File: config.mk
export PLATFORM = asap7
export DESIGN_NAME = barrett_reduce_vec
export DESIGN_NICKNAME = d
export VERILOG_FILES = /design/src/rtl/barrett_reduce_vec.sv
export SDC_FILE = /design/constraint.sdc
export NUM_CORES = 2
export LEC_CHECK = 0
export BUFFER_PORTS_ARGS = -buffer_cell BUFx4_ASAP7_75t_R
export CAP_MARGIN = 20
export CORE_ASPECT_RATIO = 1.75
export CORE_MARGIN = 0.75
export CORE_UTILIZATION = 50
export CORNER = BC
export CTS_CLUSTER_SIZE = 14
export DETAILED_ROUTE_END_ITERATION = 6
export GPL_ROUTABILITY_DRIVEN = 0
export PLACE_DENSITY = 0.69
export SLEW_MARGIN = 20
export SYNTH_ARGS = -nofsm -noshare
export SYNTH_HDL_FRONTEND = slang
export SYNTH_SLANG_ARGS = --single-unit
export TNS_END_PERCENT = 5
File: constraint.sdc
# times in ps, capacitances in fF
create_clock -name clk -period 2310 [get_ports clk]
set_clock_uncertainty 5 [all_clocks]
set_input_delay 115.5 -clock clk [delete_from_list [all_inputs] [get_ports clk]]
set_output_delay 115.5 -clock clk [all_outputs]
set_load 2 [all_outputs]
File: src/rtl/barrett_reduce_vec.sv
// Vector modular reducer: latches N signed elements plus a modulus, then
// reduces P lanes per cycle with a Barrett quotient estimate and one fix-up.
module barrett_reduce_vec #(
    parameter int N  = 8,
    parameter int W  = 8,
    parameter int WW = 2 * W,
    parameter int P  = 4
) (
    input  logic                 clk,
    input  logic                 reset,
    input  logic                 in_valid,
    output logic                 in_ready,
    input  logic [N-1:0][WW-1:0] in_vec,
    input  logic [W-1:0]         q_in,
    output logic                 out_valid,
    input  logic                 out_ready,
    output logic [N-1:0][W-1:0]  out_vec,
    output logic                 out_err
);

    localparam int NB = N / P;
    localparam int BW = (NB > 1) ? $clog2(NB) : 1;

    generate
        if ((N % P) != 0 || P > N) begin : g_bad_p
            $error("barrett_reduce_vec: P must divide N and not exceed it");
        end
    endgenerate

    typedef enum logic [1:0] {
        IDLE,
        BUSY,
        DONE
    } state_t;

    state_t                state;
    logic [BW-1:0]         beat;
    logic [N-1:0][WW-1:0]  x_q;
    logic [W-1:0]          q_q;
    logic [WW-1:0]         mu_q;
    logic [WW-1:0]         mu_next;
    logic [P-1:0][WW-1:0]  lane_x;
    logic [P-1:0][W-1:0]   lane_r;

    assign in_ready  = (state == IDLE);
    assign out_valid = (state == DONE);

    // mu = floor(2^WW / q); with K = WW the estimate is off by at most one q
    always_comb begin
        logic [WW:0] qd;
        qd      = (q_in < W'(2)) ? (WW+1)'(2) : (WW+1)'(q_in);
        mu_next = WW'(((WW+1)'(1) << WW) / qd);
    end

    function automatic logic [W-1:0] reduce(
        input logic [WW-1:0] x,
        input logic [W-1:0]  q,
        input logic [WW-1:0] mu
    );
        logic          neg;
        logic [WW-1:0] a;
        logic [WW-1:0] qhat;
        logic [W:0]    r;
        neg  = x[WW-1];
        a    = neg ? -x : x;
        qhat = WW'(({WW'(0), a} * {WW'(0), mu}) >> WW);
        // true remainder lies in [0, 2q) so W+1 bits hold it exactly
        r    = (W+1)'(a) - (W+1)'(qhat) * (W+1)'(q);
        if (r >= (W+1)'(q)) r = r - (W+1)'(q);
        if (neg && r != '0) r = (W+1)'(q) - r;
        return W'(r);
    endfunction

    always_comb begin
        lane_x = '0;
        for (int i = 0; i < N; i++) begin
            if (i / P == int'(beat)) lane_x[i % P] = x_q[i];
        end
    end

    always_comb begin
        lane_r = '0;
        for (int j = 0; j < P; j++) begin
            lane_r[j] = reduce(lane_x[j], q_q, mu_q);
        end
    end

    always_ff @(posedge clk) begin
        if (reset) begin
            state   <= IDLE;
            beat    <= '0;
            out_vec <= '0;
            out_err <= 1'b0;
        end else begin
            unique case (state)
                IDLE: begin
                    if (in_valid) begin
                        x_q     <= in_vec;
                        q_q     <= q_in;
                        mu_q    <= mu_next;
                        out_err <= (q_in < W'(2));
                        beat    <= '0;
                        state   <= BUSY;
                    end
                end
                BUSY: begin
                    for (int i = 0; i < N; i++) begin
                        if (i / P == int'(beat))
                            out_vec[i] <= out_err ? '0 : lane_r[i % P];
                    end
                    beat <= beat + BW'(1);
                    if (beat == BW'(NB - 1)) state <= DONE;
                end
                DONE: begin
                    if (out_ready) state <= IDLE;
                end
                default: state <= IDLE;
            endcase
        end
    end

endmodule

==> metrics.cfg <==
[logic_synthesis]
syn_inst=6459
synthArstFlopShare_pct=0
synth_cell_types=53
synth_seq_area_share_pct=8.84
synth_flop_cell=DFFHQNx1
netlist_area_sq_um=726
yosys_warnings=1
ys_ff_latch=220
syn_avg_cell_area_sq_um=0.112
synth_nets=7405

[worst_setup_path]
cpPeakStageDelay_ps=82
worstPathMaxFanout=35
cp.required_ps=2361
worst_path_max_delay_cell=AOI211x1
cp-end-kind=flop
arrival_ps=2185
critPathKind=primary input to flop
start_kind=primary input

[cts]
cts_max_level=1
cts_setup_buffers=0
clock_path_buffers=3
cts-root-buf=BUFx16f
cts_sinks=220
clk_latency_ps=68
cts_buffers=19
cts_tree=built
hold_buffers=0
clk_pin_slew_ps=13
cts_resized=0

[floorplanning]
dieHeight_um=51.9
die_area_sq_um=1570
core_area_sq_um=1450
fp-row-count=186
fp.dieW_um=30.3
ios=207
start_util_pct=50.2

[route]
drt-initial-drc-count=1198
vias_per_cell=7.41
wl_per_cell_um=2.50
postRouteAntennaNets=0
first_pass_iters=6
wl_um=17100
vias=50561
drc=0

[timing]
rsz0062_at_grt=no
fmax_ghz=0.469
tightest_slew_ps=251
period_share_pct=92.4
maxSlewHeadroom_pct=21.5
layout_setup_ws_ps=177
hold-worst-slack_ps=43.6
final-hold-violation-count=0
finalSetupViolCount=0
fin_crit_ps=2133
tns_ps=0
maxSlewViolCount=0

[cells_and_area]
final_layout_size_suffix_gt1_share_pct=31.5
diodes=0
ff_latch_area_sq_um=64.4
multi_input_area_sq_um=583
fin_nets=7302
num-fill-cells=7821
syn2layout_area_growth_pct=2.72

[global_routing]
grt.total_usage_pct=13.1
grt_max_degree=116
grt_pass1_vias=50399
overflow=0
grt_pass1_wl_um=26500

[outcome]
status=finished, final reports clean

[placed_design]
place_hpwl_um=13200
pre_cts_ws_ps=157
io_buffers=206

[hold_path]
hold_path.class=flop to flop

[job]
cap_viol_max_count=0

cell families (layout without fill, tap and decap cells):
logic type | Yosys count | in the layout | share of synthesized area, %
xor+xnor | 597 | 597 | 13.2
flops | 220 | 220 | 8.84
buf+inv | 1541 | 1441 | 10.9
simple gates | 2271 | 2271 | 28.0
fa+ha+maj | 932 | 932 | 24.9
compound gates | 898 | 898 | 14.1
cell usage after synthesis, drive strengths merged, types with 15 or more instances:
master / instances / area share (%)
XOR2: 147 / 3.2
OA211: 47 / 0.76
AND2: 301 / 3.6
AND3: 124 / 1.5
OAI21: 58 / 0.93
AO21: 369 / 4.5
NOR3: 15 / 0.33
OA31: 20 / 0.60
XNOR2: 450 / 10
NAND2: 195 / 2.4
FA: 806 / 23
AO221: 34 / 0.69
AOI221: 15 / 0.42
BUF: 375 / 3.9
OA21: 184 / 2.6
AOI211: 27 / 0.65
OR4: 54 / 0.76
DFFHQN: 220 / 8.8
MAJ: 126 / 2.3
OAI22: 25 / 0.50
AOI21: 41 / 0.66
INV: 1166 / 7.0
AO22: 16 / 0.29
AND4: 21 / 0.30
OR2: 388 / 4.7
OR3: 116 / 1.4
NAND3: 16 / 0.37
NOR2: 1015 / 12
placed cells by master, fill, tap and decap left out, drive strengths merged, types with 3 or more instances in the layout:
cell,synthesis,layout
AND2,301,301
AND3,124,124
AND4,21,21
AND5,13,13
AO21,369,369
AO211,12,12
AO22,16,16
AO221,34,34
AO31,13,13
AO32,13,13
AOI21,41,41
AOI211,27,27
AOI22,7,7
AOI221,15,15
BUF,375,274
DFFHQN,220,220
FA,806,806
INV,1166,1167
MAJ,126,126
NAND2,195,195
NAND3,16,16
NOR2,1015,1015
NOR3,15,15
OA21,184,184
OA211,47,47
OA22,10,10
OA222,3,3
OA31,20,20
OAI21,58,58
OAI22,25,25
OR2,388,388
OR3,116,116
OR4,54,54
OR5,13,13
XNOR2,450,450
XOR2,147,147
critical path: cells and delay by family:
family	cells	cell delay [ps]
buf+inv	5	86
fa+ha+maj	7	207
compound gates	33	952
simple gates	24	712
xor+xnor	2	47
through the flow:
| step | utilization, % | area (sq um) | cells |
|---|---|---|---|
| 4_1_cts | 51.6 | 745 | 6824 |
| 5_1_grt | 51.6 | 746 | 6825 |
| 2_1_floorplan | - | 726 | 6459 |
| 6_report | 51.6 | 746 | 6825 |
| 3_3_place_gp | 51.0 | 737 | 6798 |
| 3_5_place_dp | 51.0 | 737 | 6800 |
registers in the layout, summed over array words and instances (netlist names):
name,flops
x_q,128
out_vec,64
mu_q,16
q_q,8
state,2
beat,1
out_err,1
path summary, 6_finish.rpt:
| path | slack [ps] | end | from | cells past startpoint |
|---|---|---|---|---|
| setup / recovery | 177 | mu_q[0]$_DFFE_PP_ | q_in[6] | 71 |
| hold / removal | 44 | x_q[58]$_DFFE_PP_ | x_q[58]$_DFFE_PP_ | 2 |
| setup reg to reg | 296 | out_vec[15]$_SDFFE_PP0P_ | beat$_SDFFE_PP0P_ | 74 |
| hold reg to reg | 44 | x_q[58]$_DFFE_PP_ | x_q[58]$_DFFE_PP_ | 2 |
layout make-up:
type                            count  share of cell area [%]
Sequential cell                   220                    8.63
Inverter                         1166                    6.84
Timing Repair Buffer              251                    3.42
Clock inverter                      1                  0.0196
Multi-Input combinational cell   4698                    78.1
Clock buffer                       23                    1.13
Tap cell                          466                    1.82
routing by layer:
layer / up-vias / wire, um / global-route usage [%]
M7: - / 0 / 0
M6: 0 / 2 / 0
M5: 2 / 442 / 2.29
M4: 307 / 1730 / 2.49
M3: 3068 / 9870 / 32.0
M2: 29328 / 5040 / 25.7
M1: 17856 / - / -
Power is left out: the tool's default activity adds up to more than one toggle a clock period on the data nets, which glitch-free logic cannot reach.
